**src/rtl/arm_mem_pkg.sv**
```systemverilog
// Shared encodings for the ARMv8 memory stage.
// Access sizes, fault codes and the memory-unit FSM states.
package arm_mem_pkg;

  localparam logic [1:0] SZ_B = 2'd0;
  localparam logic [1:0] SZ_H = 2'd1;
  localparam logic [1:0] SZ_W = 2'd2;
  localparam logic [1:0] SZ_D = 2'd3;

  localparam logic [1:0] FLT_NONE  = 2'd0;
  localparam logic [1:0] FLT_ALIGN = 2'd1;
  localparam logic [1:0] FLT_BUS   = 2'd2;

  typedef enum logic [1:0] {
    ST_IDLE,
    ST_ACCESS,
    ST_FAULT
  } mau_state_e;

endpackage

```
**src/rtl/mem_lane_align.sv**
```systemverilog
// Byte-lane steering for a 64-bit aligned data bus.
// Builds byte enables, replicated store data, load extraction, misalign.
module mem_lane_align
  import arm_mem_pkg::*;
(
  input  logic [1:0]  size,
  input  logic [2:0]  addr_lo,
  input  logic [63:0] wdata,
  input  logic [63:0] rdata,
  output logic [7:0]  be,
  output logic [63:0] wdata_rep,
  output logic [63:0] rdata_ext,
  output logic        misalign
);

  logic [63:0] shifted;

  assign shifted = rdata >> {addr_lo, 3'b000};

  always_comb begin
    be        = '0;
    wdata_rep = '0;
    rdata_ext = '0;
    misalign  = 1'b0;
    unique case (1'b1)
      (size == SZ_B): begin
        be        = 8'h01 << addr_lo;
        wdata_rep = {8{wdata[7:0]}};
        rdata_ext = {56'd0, shifted[7:0]};
      end
      (size == SZ_H): begin
        be        = 8'h03 << addr_lo;
        wdata_rep = {4{wdata[15:0]}};
        rdata_ext = {48'd0, shifted[15:0]};
        misalign  = addr_lo[0];
      end
      (size == SZ_W): begin
        be        = 8'h0f << addr_lo;
        wdata_rep = {2{wdata[31:0]}};
        rdata_ext = {32'd0, shifted[31:0]};
        misalign  = |addr_lo[1:0];
      end
      default: begin
        be        = 8'hff;
        wdata_rep = wdata;
        rdata_ext = shifted;
        misalign  = |addr_lo;
      end
    endcase
  end

endmodule

```
**src/rtl/mem_access_unit.sv**
```systemverilog
// MEM stage: data-memory req/ack port, branch resolve, MEM/WB register.
// Stalls upstream while an access is outstanding.
module mem_access_unit
  import arm_mem_pkg::*;
#(
  parameter int TIMEOUT = 16
) (
  input  logic        clock,
  input  logic        reset,
  input  logic        ex_valid,
  input  logic        ex_mem_read,
  input  logic        ex_mem_write,
  input  logic        ex_reg_write,
  input  logic        ex_branch,
  input  logic [1:0]  ex_size,
  input  logic [63:0] ex_pc,
  input  logic [63:0] ex_alu_result,
  input  logic [63:0] ex_read_data_2,
  input  logic        ex_zero,
  input  logic [4:0]  ex_rd,
  output logic        stall,
  output logic        pc_src,
  output logic [63:0] branch_target,
  output logic        dmem_req,
  output logic        dmem_we,
  output logic [63:0] dmem_addr,
  output logic [63:0] dmem_wdata,
  output logic [7:0]  dmem_be,
  input  logic        dmem_ack,
  input  logic [63:0] dmem_rdata,
  output logic        wb_valid,
  output logic        wb_reg_write,
  output logic [4:0]  wb_rd,
  output logic [63:0] wb_data,
  output logic        wb_fault,
  output logic [1:0]  wb_fault_code
);

  localparam int CW = $clog2(TIMEOUT + 1);

  mau_state_e state, state_nx;

  logic [CW-1:0] wait_cnt;
  logic [63:0]   addr_q;
  logic [1:0]    size_q;
  logic [4:0]    rd_q;
  logic          regw_q;

  logic [1:0]  ln_size;
  logic [2:0]  ln_addr;
  logic [7:0]  ln_be;
  logic [63:0] ln_wdata;
  logic [63:0] ln_rdata;
  logic        ln_mis;

  logic mem_op, stall_c, req_c;
  logic acc_ok, acc_bad, alu_wb, done, tmo;

  // Lanes follow EX inputs while idle, the captured access otherwise
  assign ln_size = (state == ST_ACCESS) ? size_q : ex_size;
  assign ln_addr = (state == ST_ACCESS) ? addr_q[2:0]
                                        : ex_alu_result[2:0];

  mem_lane_align u_lane (
    .size      (ln_size),
    .addr_lo   (ln_addr),
    .wdata     (ex_read_data_2),
    .rdata     (dmem_rdata),
    .be        (ln_be),
    .wdata_rep (ln_wdata),
    .rdata_ext (ln_rdata),
    .misalign  (ln_mis)
  );

  assign mem_op = ex_valid & (ex_mem_read | ex_mem_write);

  always_comb begin
    state_nx = state;
    stall_c  = 1'b0;
    req_c    = 1'b0;
    acc_ok   = 1'b0;
    acc_bad  = 1'b0;
    alu_wb   = 1'b0;
    done     = 1'b0;
    tmo      = 1'b0;
    unique case (state)
      ST_IDLE: begin
        if (mem_op && ln_mis) begin
          acc_bad = 1'b1;
        end else if (mem_op) begin
          acc_ok   = 1'b1;
          stall_c  = 1'b1;
          state_nx = ST_ACCESS;
        end else if (ex_valid) begin
          alu_wb = 1'b1;
        end
      end
      ST_ACCESS: begin
        req_c = 1'b1;
        if (dmem_ack) begin
          done     = 1'b1;
          state_nx = ST_IDLE;
        end else begin
          stall_c = 1'b1;
          if (wait_cnt == CW'(TIMEOUT - 1)) begin
            tmo      = 1'b1;
            state_nx = ST_FAULT;
          end
        end
      end
      default: state_nx = ST_IDLE;
    endcase
  end

  assign stall         = stall_c & reset;
  assign dmem_req      = req_c;
  assign dmem_addr     = addr_q;
  assign pc_src        = ex_valid & ex_branch & ex_zero;
  assign branch_target = ex_pc;

  always_ff @(posedge clock or negedge reset) begin
    if (!reset) state <= ST_IDLE;
    else        state <= state_nx;
  end

  always_ff @(posedge clock or negedge reset) begin
    if (!reset) begin
      wait_cnt      <= '0;
      addr_q        <= '0;
      size_q        <= SZ_B;
      rd_q          <= '0;
      regw_q        <= 1'b0;
      dmem_we       <= 1'b0;
      dmem_wdata    <= '0;
      dmem_be       <= '0;
      wb_valid      <= 1'b0;
      wb_reg_write  <= 1'b0;
      wb_rd         <= '0;
      wb_data       <= '0;
      wb_fault      <= 1'b0;
      wb_fault_code <= FLT_NONE;
    end else begin
      wb_valid      <= 1'b0;
      wb_reg_write  <= 1'b0;
      wb_fault      <= 1'b0;
      wb_fault_code <= FLT_NONE;
      if (acc_ok) begin
        wait_cnt   <= '0;
        addr_q     <= ex_alu_result;
        size_q     <= ex_size;
        rd_q       <= ex_rd;
        regw_q     <= ex_reg_write & ~ex_mem_write;
        dmem_we    <= ex_mem_write;
        dmem_wdata <= ln_wdata;
        dmem_be    <= ln_be;
      end
      if (req_c && !dmem_ack) wait_cnt <= wait_cnt + 1'b1;
      if (acc_bad) begin
        wb_valid      <= 1'b1;
        wb_rd         <= ex_rd;
        wb_data       <= ex_alu_result;
        wb_fault      <= 1'b1;
        wb_fault_code <= FLT_ALIGN;
      end
      if (alu_wb) begin
        wb_valid     <= 1'b1;
        wb_reg_write <= ex_reg_write;
        wb_rd        <= ex_rd;
        wb_data      <= ex_alu_result;
      end
      if (done) begin
        wb_valid     <= 1'b1;
        wb_reg_write <= regw_q;
        wb_rd        <= rd_q;
        wb_data      <= dmem_we ? 64'd0 : ln_rdata;
      end
      if (tmo) begin
        wb_valid      <= 1'b1;
        wb_rd         <= rd_q;
        wb_data       <= addr_q;
        wb_fault      <= 1'b1;
        wb_fault_code <= FLT_BUS;
      end
    end
  end

endmodule

```
**config.mk**
```make
export PLATFORM = asap7
export DESIGN_NAME = mem_access_unit
export DESIGN_NICKNAME = d
export VERILOG_FILES = /design/src/rtl/arm_mem_pkg.sv /design/src/rtl/mem_lane_align.sv /design/src/rtl/mem_access_unit.sv
export SDC_FILE = /design/constraint.sdc
export NUM_CORES = 1
export LEC_CHECK = 0
export BUFFER_PORTS_ARGS = -buffer_cell BUFx2_ASAP7_75t_R
export CORE_MARGIN = 1
export CORE_UTILIZATION = 55
export CORNER = BC
export CTS_CLUSTER_SIZE = 30
export DETAILED_ROUTE_END_ITERATION = 16
export GPL_ROUTABILITY_DRIVEN = 0
export GPL_TIMING_DRIVEN = 0
export PLACE_DENSITY_LB_ADDON = 0.08
export SYNTH_ARGS = -nofsm -noshare
export SYNTH_HDL_FRONTEND = slang
export SYNTH_SLANG_ARGS = --single-unit
```
**constraint.sdc**
```tcl
# times in ps, capacitances in fF
create_clock -name clock -period 600 [get_ports clock]
set_input_delay 30 -clock clock [delete_from_list [all_inputs] [get_ports clock]]
set_output_delay 30 -clock clock [all_outputs]
set_load 3 [all_outputs]
```
Word level (Yosys, flattened, before mapping)
Index checks and enable logic that the tools add are counted.
{"block": "totals", "reg_bits": 226, "out_inout_bits": 278, "elab_cells": 92}
{"block": "op_classes", "n_addsub": 1, "n_eq_ne": 7, "n_shift": 4, "mux": 48, "n_bitwise": 7, "n_reduce_logical": 10}
{"op": "$pmux W64 S3", "count": 2}
{"op": "$mux W64", "count": 5}
{"op": "$shr A64 B6 Y64", "count": 1}
{"op": "$mux W5", "count": 6}
{"op": "$mux W1", "count": 24}
{"op": "$pmux W8 S3", "count": 1}
{"op": "$mux W2", "count": 6}
{"op": "$shl A1 B3 Y8 const A", "count": 1}
{"op": "$shl A2 B3 Y8 const A", "count": 1}
{"op": "$shl A4 B3 Y8 const A", "count": 1}
{"op": "$add A5 B1 Y5 const B", "count": 1}
{"op": "$and A1 B1 Y1", "count": 5}
{"op": "$eq A5 B4 Y1 const B", "count": 1}
{"op": "$eq A2 B1 Y1 const B", "count": 2}
{"op": "$logic_not A2 Y1", "count": 2}
{"op": "$ne A2 B2 Y1 const B", "count": 2}
{"op": "$pmux W2 S2", "count": 1}
{"op": "$reduce_bool A4 Y1", "count": 1}
{"op": "$mux W3", "count": 1}
{"op": "$ne A3 B2 Y1 const B", "count": 1}
{"op": "$pmux W1 S3", "count": 1}
{"op": "$reduce_and A3 Y1", "count": 1}
{"op": "$reduce_or A3 Y1", "count": 1}
{"op": "$eq A2 B2 Y1 const B", "count": 1}
{"op": "7 further kinds", "count": 8}

Longest topological paths before layout
Gate-level depths: netlist of the first run.
{"block": "logic_depth", "depth_word": 11, "mapped_depth": 11}

By module
A second synthesis of the first run with hierarchy kept.
{"block": "hier_totals", "cells_unflattened": 1705, "hier_area_um2": 214.982}
{"mod": "mem_access_unit", "n_inst": 1, "cells_per_inst": 1126, "area_each_um2": 159.841, "seq_area_each_um2": 85.672}
{"mod": "mem_lane_align", "n_inst": 1, "cells_per_inst": 579, "area_each_um2": 55.142, "seq_area_each_um2": 0.000}

Worst setup path before layout of the first run
OpenSTA, ideal clock, no wires.
{"block": "synth_path", "path_kind": "register to register", "from": "reg state[1]", "to": "reg wb_data[29]", "arrival_ps": 237.6, "required_time_ps": 585.3, "setup_slack_ps": 347.7, "stages_incl_launch_ff": 11, "cell_sequence": "DFFASRHQNx1 > INVx2 > OR3x1 > AOI221x1 > AO22x1 > BUFx6f > NOR3x2 > BUFx3 > BUFx3 > NAND2x1 > OA21x2"}
{"block": "synth_between", "elab_chain_len": 10, "word_cells_on_any_way": 24, "cone_classes": "eq/ne (3); shift (1); mux (14); reduce/logical (6)"}
{"element": "start: declaration", "line": "mem_access_unit.sv:41", "text": "mau_state_e state, state_nx;"}
{"element": "start signal: assignment", "line": "mem_access_unit.sv:123", "text": "else state <= state_nx;"}
{"element": "parallel branches: the longest is 10 deep, another holds $shr A64 B6 Y64"}
{"element": "end signal: assignment", "line": "mem_access_unit.sv:169", "text": "wb_data <= ex_alu_result;"}
{"element": "end signal: assignment", "line": "mem_access_unit.sv:175", "text": "wb_data <= dmem_we ? 64'd0 : ln_rdata;"}
{"element": "end signal: assignment", "line": "mem_access_unit.sv:180", "text": "wb_data <= addr_q;"}
{"element": "end: declaration", "line": "mem_access_unit.sv:34", "text": "output logic [63:0] wb_data,"}
Parallel ways; which one is timed is not known.
A chain may end at the register's enable or synchronous reset.

Final worst setup path of the first run
{"block": "layout_path", "from": "reg state[1]", "to": "out stall"}
{"block": "layout_between", "elab_chain_len": 8, "word_cells_on_any_way": 14, "cone_classes": "eq/ne (3); mux (5); bitwise (1); reduce/logical (5)"}
{"element": "$eq A2 B1 Y1", "line": "mem_access_unit.sv:60, mem_access_unit.sv:61, mem_access_unit.sv:86"}
{"element": "$mux W2 / $mux W3 (equally long branches)", "line": "mem_access_unit.sv:60, mem_access_unit.sv:61"}
{"element": "$eq A2 B2 Y1 (tied with other cells)", "line": "mem_lane_align.sv:37", "text": "(size == SZ_W): begin"}
{"element": "$pmux W1 S3", "line": "mem_lane_align.sv:25", "text": "unique case (1'b1)"}
{"element": "$logic_and A1 B1 Y1", "line": "mem_access_unit.sv:88", "text": "if (mem_op && ln_mis) begin"}
{"element": "$mux W1", "line": "mem_access_unit.sv:88"}
{"element": "$pmux W1 S2 (*)", "line": "mem_access_unit.sv:86", "text": "unique case (state)"}
{"element": "$and A1 B1 Y1 (*)", "line": "mem_access_unit.sv:115", "text": "assign stall = stall_c & reset;"}
{"element": "end: declaration", "line": "mem_access_unit.sv:21", "text": "output logic stall,"}
Mark *: on every way between the ends. The rest lies on a longest branch, timed or not.

==> metrics.txt, run 1 <==
first-pass GRT wire length 10.73 mm; sequential area share after synthesis 0.4235; GRT overflow 0; die height between 20 and 25 µm; CP arrival ~330 ps; drt pass-1 iters 6; Max Clock Freq between 2 and 3 GHz; vias in the first global route about 19,000; Tightest Pin Transition ~270 ps; unrepaired setup endpoints after global routing false; WL final between 7 and 8 mm; Worst EP required ~570 ps; Slew headroom 0.1520; final setup fails 0; Post-Syn Instances about 1,500; num rows 70; DP HPWL about 5.4 mm; worst min path class in2reg; Design Power 4.002 mW; maximum VDD drop a little under 4000 µV; num ports between 500 and 600; DR vias/cell around 7.6; Synth top area share 0.4235; Sink Count approximately 230; crit path time final around 360 ps; Clock Tree Root BUFx4; post-synth top area cell DFFASRHQNx1; Hold-fix buffers, CTS approximately 310; worst skew pair latency roughly 80 ps; total number of vias between 20,000 and 25,000; WS Path Type reg2out; dominant synthesized flop cell DFFASRHQNx1; setup TNS 0 ps; clock-pin slew on the worst setup and hold paths roughly 12 ps; count leader, synth INVx1; largest net degree at the start of global routing 80; Pleak roughly 140 nW; die footprint 448.5 µm²; CTS tree built; GRT Resource Usage Total 0.1916; Setup crit end kind primary output; startpoint types flip-flop; Hold Vio Cnt, Final 0; Antenna Nets Post-Route 0; DRC violations left 0; Clock Path Buffers 3; I/O Buffers 485; First DRT Iteration DRCs 547; Tcrit/Tclk final 0.5934; Netlist cell types 39; Initial Util 0.5599; worst-path fanout max 10; chip width approximately 21 µm; total core area approximately 360 µm²; syn_area_per_cell between 0.1 and 0.15 µm²; dominant cells by area after synthesis DFFASRHQNx1, AO21x1, BUFx2; # diodes 0; fraction of layout cells with a size suffix above 1 0.5323; #FFs+latches synth 226; cts repair resizes 0; status finished clean; ys async rst share 1.000; PwrDens ~14,000 nW/µm²; setup bufs post-CTS 0; max capacitance violation total 0; Pins Over Slew Limit 0; Routed WL per cell roughly 2.7 µm; clk_skew ~7.9 ps; layout net count roughly 2,900; Netlist Area Pre-Place between 200 and 250 µm²; top cells by count, synth INVx1, DFFASRHQNx1, AO21x1, BUFx2, AND2x2; Ys Warns 1; # H-tree levels 1; Area growth syn-to-layout 39.48%; CTS Buf Count 26
report_power, final:
group / total, mW / leakage [nW] / switching (mW) / internal (mW)
clock network: 0.481 / 5.58 / 0.206 / 0.275
logic: 2.39 / 113 / 1.31 / 1.08
registers: 1.13 / 26.5 / 0.155 / 0.976
total: 4.00 / 145 / 1.67 / 2.33
sequential cells by signal (all words and copies together), names as in the netlist, 5 cells and up:
signal,cells
rd_q,5
dmem_wdata,64
wait_cnt,5
dmem_be,8
wb_data,64
wb_rd,5
dmem_addr,64
placed cells by master, fill, tap and decap left out, drive strengths merged, types with 11 or more instances in the layout:
cell type  netlist  layout
BUF            175    1026
INV            236     236
DFFASRHQN      226     226
TIEHI            1     226
AO21           199     199
AND2           124     124
OA21            84      84
NAND2           80      80
AND3            68      68
OA211           62      62
AOI21           44      44
AO222           34      34
OR3             29      29
AO221           29      29
AO22            26      26
OA22            22      22
AOI22           21      21
AO32            17      17
NOR2            11      11
logic make-up (layout without fill, tap and decap cells):
family | count (synthesis) | in the layout | synth area share
DFF | 226 | 226 | 0.4235
buffers and inverters | 411 | 1262 | 0.1165
other | 1 | 226 | 0.0002162
xor gates and xnor gates | 1 | 1 | 0.0007928
AOI/OAI and AO/OA | 557 | 557 | 0.3145
and+or+nand+nor | 328 | 328 | 0.1445
metal layers:
layer  GRT usage  routed length, µm  vias up
M4       0.07651               1261      485
M3        0.3897               3579     2493
M1             -                  -     7091
M2        0.3744               1921    10621
M7      0.001619                 12        -
M6             0                  0        6
M5        0.1036                661       12
final timing paths:
| kind | slack (ps) | endpoint | from | cells after the start |
|---|---|---|---|---|
| min reg2reg | 40 | dmem_be[3]$_DFFE_PN0P_ | dmem_be[3]$_DFFE_PN0P_ | 1 |
| min | 2 | regw_q$_DFFE_PN0P_ | ex_reg_write | 5 |
| max reg2reg | 290 | dmem_wdata[45]$_DFFE_PN0P_ | state[1]$_DFFE_PN0P_ | 9 |
| min in group asynchronous | 7 | dmem_addr[15]$_DFFE_PN0P_ | reset | 5 |
| max in group asynchronous | 483 | dmem_addr[7]$_DFFE_PN0P_ | reset | 5 |
| max | 244 | stall | state[1]$_DFFE_PN0P_ | 8 |
critical path, stage by stage (launching register included):
cell and delay (ps):
DFFASRHQNx1 49, INVx2 19, OR3x1 30, AOI221x1 37, AO211x2 26, BUFx2 25
NAND2x1 25, AND2x2 21, BUFx2 16
through the flow:
stage	cells	hold WS, ps	utilization	worst slack [ps]	instance area (µm²)
final	2740	1.864	0.7810	243.9	282.2
after global routing	2740	0.1801	0.7810	236.4	282.2
after CTS	2728	0.02381	0.7786	245.6	281.3
after detailed placement	2376	38.75	0.6982	307.7	252.3
after global placement	2374	38.58	0.6963	168.7	251.6
after floorplan	1749	13.10	-	347.7	212.1
cell type report:
type                    count  area, µm²
inverters                 236      10.41
fillers                  1761      79.13
flip-flops and latches    226      85.67
well taps                 140      4.082
multi-input cells         886      93.02
repair buffers            806      59.30
clock buffers              45      6.648
tie cells                 226      9.885
plain buffers             175      13.15
(Power assumes the default switching activity.)
==> inputs of run 2 (changes only) <==
ABC_AREA = 1   (was default)
CORE_UTILIZATION = 54   (was 55)
clock period = 370 ps   (was 600 ps; I/O delays follow)
==> run 2 against run 1 <==
Net effect:
- critical path depth up 3
- non-clock buffer count up 395
- clock skew down 0.77 ps
- flip-flop and latch count unchanged
- synthesized area up 17%
- synthesized cell count up 25%
- first-iteration DRC count down 10%
- via count up 16%
- largest cell class unchanged
- highest routed layer is now M5
==> metrics.txt, run 2 <==
status finished clean; count leader, synth INVx1; Synth top area share 0.3616; Setup crit end kind primary output; # H-tree levels 1; Routed WL per cell ~2.4 µm; Netlist Area Pre-Place around 240 µm²; reg2reg setup slack 12 ps; max capacitance violation total 0; # diodes 0; Worst EP required roughly 350 ps; DP HPWL about 5.8 mm; top cells by count, synth INVx1, NAND2x1, OAI21x1, DFFASRHQNx1, AOI21x1; clk_skew roughly 7 ps; num rows 77; layout net count about 3,600; Setup WS post-layout between 10 and 15 ps; Tightest Pin Transition between 200 and 300 ps; worst reg-to-reg path cell count 14; worst path cell trace BUFx6f, INVx4, OAI21x1, NAND2x1, NAND2x2, OAI21x1, NAND2x1, NAND2x2, OAI21x1, AND2x2, BUFx2; Pins Over Slew Limit 0; critical path startpoint state[1]$_DFFE_PN0P_; GRT Resource Usage Total 0.1780; Tcrit/Tclk final 0.9728; die footprint approximately 530 µm²; ys async rst share 1.000; XOR/XNOR Fraction of Synth Area 0; Design Power around 7.6 mW; DRC violations left 0; worst-path fanout max 10; First DRT Iteration DRCs 492; #FFs+latches synth about 230; highest-count cells in the layout ignoring fill and taps BUFx2, INVx1, NAND2x1; worst min path class in2reg; M4 WL 1.214 mm; chip width 22.95 µm; Initial Util 0.5454; sequential area share after synthesis 0.3616; post-synth top area cell DFFASRHQNx1; worst skew pair latency between 70 and 80 ps; clock-pin slew on the worst setup and hold paths between 10 and 15 ps; Post-Syn Instances 1,905; WL final roughly 8.3 mm; DR vias/cell approximately 7; fraction of layout cells with a size suffix above 1 0.4500; most common cell after layout, fill and taps aside BUFx2; largest family of logic cells by synthesized area compound AO/OA/AOI/OAI gates; syn_area_per_cell approximately 0.12 µm²; Sink Count about 230; largest net degree at the start of global routing 84; crit path time final about 360 ps; post-synthesis simple-gate area fraction 0.2077; total core area between 400 and 500 µm²; die height ~23 µm; CP max-delay cell DFFASRHQNx1; Compound-Gate Fraction of Synth Area 0.3104; Clock Tree Root BUFx4; Clock Path Buffers 3; HP Start ex_alu_result[45]; Adder-Cell Fraction of Synth Area 0; CTS Buf Count 27; Detail Route M3 WL 4.231 mm; dominant cells by area after synthesis DFFASRHQNx1, OAI21x1, NAND2x1; CTS tree built; startpoint types flip-flop; Antenna Nets Post-Route 0; first-pass GRT wire length about 12 mm; R2R Path End wb_data[13]$_DFFE_PN0P_; most used cell along the critical path OAI21x1; Hold Vio Cnt, Final 0; CP arrival roughly 340 ps; DRT M2 WL between 2 and 2.5 mm; GRT overflow 0; maximum VDD drop between 7000 and 8000 µV; Pleak about 180 nW; dominant synthesized flop cell DFFASRHQNx1; vias in the first global route roughly 22,000; WS Path Type reg2out; Ys Warns 1; num ports 550; Slew headroom 0.1911; I/O Buffers between 400 and 500; Netlist cell types 30; Setup crit end stall; Place WS approximately 28 ps; CP peak stage delay about 42 ps; PwrDens roughly 22,000 nW/µm²; total number of vias 24,091; drt pass-1 iters 4; Area growth syn-to-layout 46.50%; Crit Reg-Reg Startpoint state[1]$_DFFE_PN0P_; final setup fails 0; Max Clock Freq between 2 and 3 GHz
[run 2: changes by cell type in the layout (fill, tap and decap cells not counted), moves of 29 or more]
cell / delta
BUFx2: +376
OAI21x1: +291
NAND2x1: +220
AO21x1: -157
AOI21x1: +140
NOR2x1: +118
INVx1: +111
AND2x2: -72
OA211x2: -60
AND3x1: -54
OA21x2: -53
AO222x2: -34
OR3x1: -29
[run 2: per-stage QoR]
stage	util	instances	hold WS, ps	setup TNS (ps)	instance area (µm²)
2_1_floorplan	-	2130	1.597	0	246.8
3_3_place_gp	0.6597	2769	33.57	-94.05	286.6
3_5_place_dp	0.6620	2772	33.32	0	287.6
4_1_cts	0.7737	3385	-31.89	0	336.1
5_1_grt	0.7990	3534	-0.05532	-1.219	347.1
6_report	0.7990	3534	3.632	0	347.1
[run 2: where the power goes]
part           total [mW]  internal [mW]  switching, mW
Sequential           1.83           1.55          0.281
Clock               0.825          0.471          0.354
Combinational        4.97           1.92           3.04
Total                7.62           3.94           3.68
[run 2: kinds of logic after synthesis]
family	after synthesis
AO/OA/AOI/OAI	625
buffers and inverters	521
other	1
AND/OR/NAND/NOR	532
flip-flops	226
[run 2: worst max-delay path, delay by kind of cell (launching register included)]
| kind | cells | cell delay [ps] |
|---|---|---|
| flops | 1 | 42 |
| compound gates | 3 | 54 |
| buf+inv | 3 | 53 |
| simple gates | 5 | 110 |
[run 2: timing repair]
| item | CTS | global route |
|---|---|---|
| gates cloned | 0 | 0 |
| setup endpoints to repair | 1 | 1 |
| hold buffers | 565 | 140 |
| endpoints found under the hold margin | 374 | 60 |
| setup buffers | 1 | 9 |
| pin swaps | 1 | 3 |
| gates resized for setup | 2 | 0 |
[run 2: worst min path at each step]
| stage | to | slack (ps) | depth (start not counted) |
|---|---|---|---|
| 6_report | dmem_addr[45]$_DFFE_PN0P_ | 4 | 7 |
| 3_5_place_dp | wb_reg_write$_DFF_PN0_ | 33 | 2 |
| 3_3_place_gp | wb_reg_write$_DFF_PN0_ | 34 | 2 |
| 5_1_grt | dmem_wdata[1]$_DFFE_PN0P_ | -0.06 | 7 |
| 2_1_floorplan | dmem_addr[0]$_DFFE_PN0P_ | 2 | 0 |
| 4_1_cts | dmem_wdata[19]$_DFFE_PN0P_ | -32 | 4 |
[run 2: final cells by class]
cell class / count / area (µm²)
fill: 2015 / 87.35
tie: 226 / 9.885
sequential: 226 / 85.67
multi-input combinational: 1157 / 122.9
timing repair buffer: 1203 / 88.63
clock inverter: 4 / 0.2916
tap: 154 / 4.491
clock buffer: 43 / 6.809
inverter: 348 / 15.32
buffer: 173 / 13.14
[run 2: layer usage]
metal,part of all wire,global-route usage,vias to the layer above
M7,0,0,-
M2,0.30,0.3809,12650
M4,0.15,0.05675,432
M6,0,0,0
M5,0.050,0.05137,0
M1,-,-,8653
M3,0.51,0.3799,2356
==> inputs of run 3 (changes only) <==
ABC_AREA = 0   (was 1)
CORE_ASPECT_RATIO = 0.8   (was default)
CORE_UTILIZATION = 52   (was 54)
RECOVER_POWER = 25   (was default)
==> run 3 against run 2 <==
Net effect:
- the flow now finishes with violations (hold timing, slew limit)
- final area fell by 20%
- flip-flop and latch count is the same
- non-clock buffer count fell by 408
- via count fell by 15%
- wire length down 13%
- critical endpoint unchanged
==> metrics.txt, run 3 (synthesis results as in run 1) <==
status complete, but fails checks; violated checks hold timing, slew limit; max capacitance violation total 0; M4 WL 1.382 mm; I/O Buffers between 400 and 500; num ports 550; Hold Vio Cnt, Final 3; DRT M2 WL about 2.2 mm; worst min path class in2reg; WS Path Type reg2out; worst path cell trace INVx2, OR3x1, AOI221x1, AO211x2, BUFx2, NAND2x1, AND2x2, BUFx2; First DRT Iteration DRCs roughly 600; CP peak stage delay 50 ps; unrepaired setup endpoints after global routing false; setup TNS 0 ps; reg2reg setup slack 56 ps; worst-path fanout max 10; hold slack -1.278 ps; Tcrit/Tclk final 0.9314; Setup crit end kind primary output; DR vias/cell roughly 7.6; layout net count 2,829; total core area between 300 and 400 µm²; PwrDens about 23,000 nW/µm²; DRC violations left 0; worst reg-to-reg path cell count 9; startpoint types flip-flop; maximum VDD drop 10,740 µV; DP HPWL between 5 and 6 mm; largest net degree at the start of global routing just under 90; worst skew pair latency between 60 and 70 ps; GRT overflow 0; CTS Buf Count 13; clock-pin slew on the worst setup and hold paths about 20 ps; CTS tree built; die height around 20 µm; CP arrival around 330 ps; crit path time final 344.6 ps; vias in the first global route ~18,000; final setup fails 0; most used cell along the critical path BUFx2; Multi-input gate area ~93 µm²; CP max-delay cell DFFASRHQNx1; R2R Path End dmem_wdata[45]$_DFFE_PN0P_; highest-count cells in the layout ignoring fill and taps BUFx2, INVx1, DFFASRHQNx1, TIEHIx1, AO21x1; # diodes 0; drt pass-1 iters 5; Fillers around 2,000; # H-tree levels 1; Setup crit end stall; num rows 65; die footprint ~470 µm²; chip width 24.05 µm; Tightest Pin Transition between 300 and 400 ps; Area growth syn-to-layout 37.46%; cts repair resizes 0; Worst Path Buf+Inv 3; fin util 0.7210; Reg area between 80 and 90 µm²; total number of vias 20,446; Sink Count approximately 230; first-pass GRT wire length 10.48 mm; critical path startpoint state[1]$_DFFE_PN0P_; Clock Tree Root BUFx8; Antenna Nets Post-Route 0; Pins Over Slew Limit 93; Routed WL per cell approximately 2.7 µm; WL final roughly 7.2 mm; Slew headroom -0.1719; fraction of layout cells with a size suffix above 1 0.5256; Worst path depth 8; crit-path leading delay family simple AND/OR/NAND/NOR gates; GRT Resource Usage Total 0.1781; Pleak between 100 and 150 nW; Initial Util 0.5245; Max Clock Freq 2.902 GHz; clk_skew approximately 8.2 ps; Detail Route M3 WL 3.073 mm; Clock Path Buffers 3; Worst EP required 352 ps; most common cell after layout, fill and taps aside BUFx2; Crit Reg-Reg Startpoint state[1]$_DFFE_PN0P_
## run 3: final cells by class
cell class                      count  area share
Inverter                          236     0.03744
Buffer                            175     0.04729
Multi-Input combinational cell    886      0.3345
Tie cell                          226     0.03555
Clock inverter                      3   0.0008913
Clock buffer                       18     0.01473
Sequential cell                   226      0.3081
Timing Repair Buffer              793      0.2079
Tap cell                          130     0.01363
## run 3: stage by stage
stage                     cells  total power, mW  cell area [µm²]  hold slack [ps]  worst slack (ps)
after floorplan            1749            4.524            212.1            1.597             117.7
after global placement     2364            5.488            251.3            34.20            -72.38
after detailed placement   2366            5.512            252.0            34.24             74.73
after CTS                  2687            6.250            278.2          0.02136             31.86
after global routing       2693            6.462            278.1          0.04664             19.39
final                      2693            6.306            278.1           -1.278             25.38
## run 3: power by group
part           switching [mW]  internal [mW]  total (mW)  leakage, nW
Sequential              0.243           1.58        1.82         26.5
Clock                   0.322          0.305       0.627         4.12
Combinational            2.11           1.74        3.85          111
Total                    2.68           3.63        6.31          142
## run 3: worst register-to-register path: stages (launching register included)
cell         delay [ps]
DFFASRHQNx1          49
INVx2                17
OR3x1                41
AND2x2               39
NAND2x1              44
BUFx2                37
OA222x2              32
BUFx2                14
AO21x1               14
BUFx2                14
## run 3: how the worst min path moves through the flow
stage	startpoint	endpoint	slack, ps	cells after the start
after floorplan	reset	dmem_addr[0]$_DFFE_PN0P_	2	0
after global placement	ex_reg_write	wb_reg_write$_DFF_PN0_	34	2
after detailed placement	ex_reg_write	wb_reg_write$_DFF_PN0_	34	2
after CTS	ex_alu_result[19]	wb_data[19]$_DFFE_PN0P_	0.02	4
after global routing	ex_read_data_2[11]	dmem_wdata[11]$_DFFE_PN0P_	0.05	5
final	ex_read_data_2[15]	dmem_wdata[15]$_DFFE_PN0P_	-1	5
## run 3: metal layers
metal	global-route usage	vias up	share of wire
M1	-	7028	-
M2	0.4162	10519	0.31
M3	0.3232	2445	0.42
M4	0.07452	446	0.19
M5	0.07043	6	0.074
M6	0	2	0.00055
M7	0	-	0.00083
## run 3: timing repair
item,4_1_cts,5_1_grt
setup buffers,0,0
hold buffers,300,6
endpoints found under the hold margin,270,6
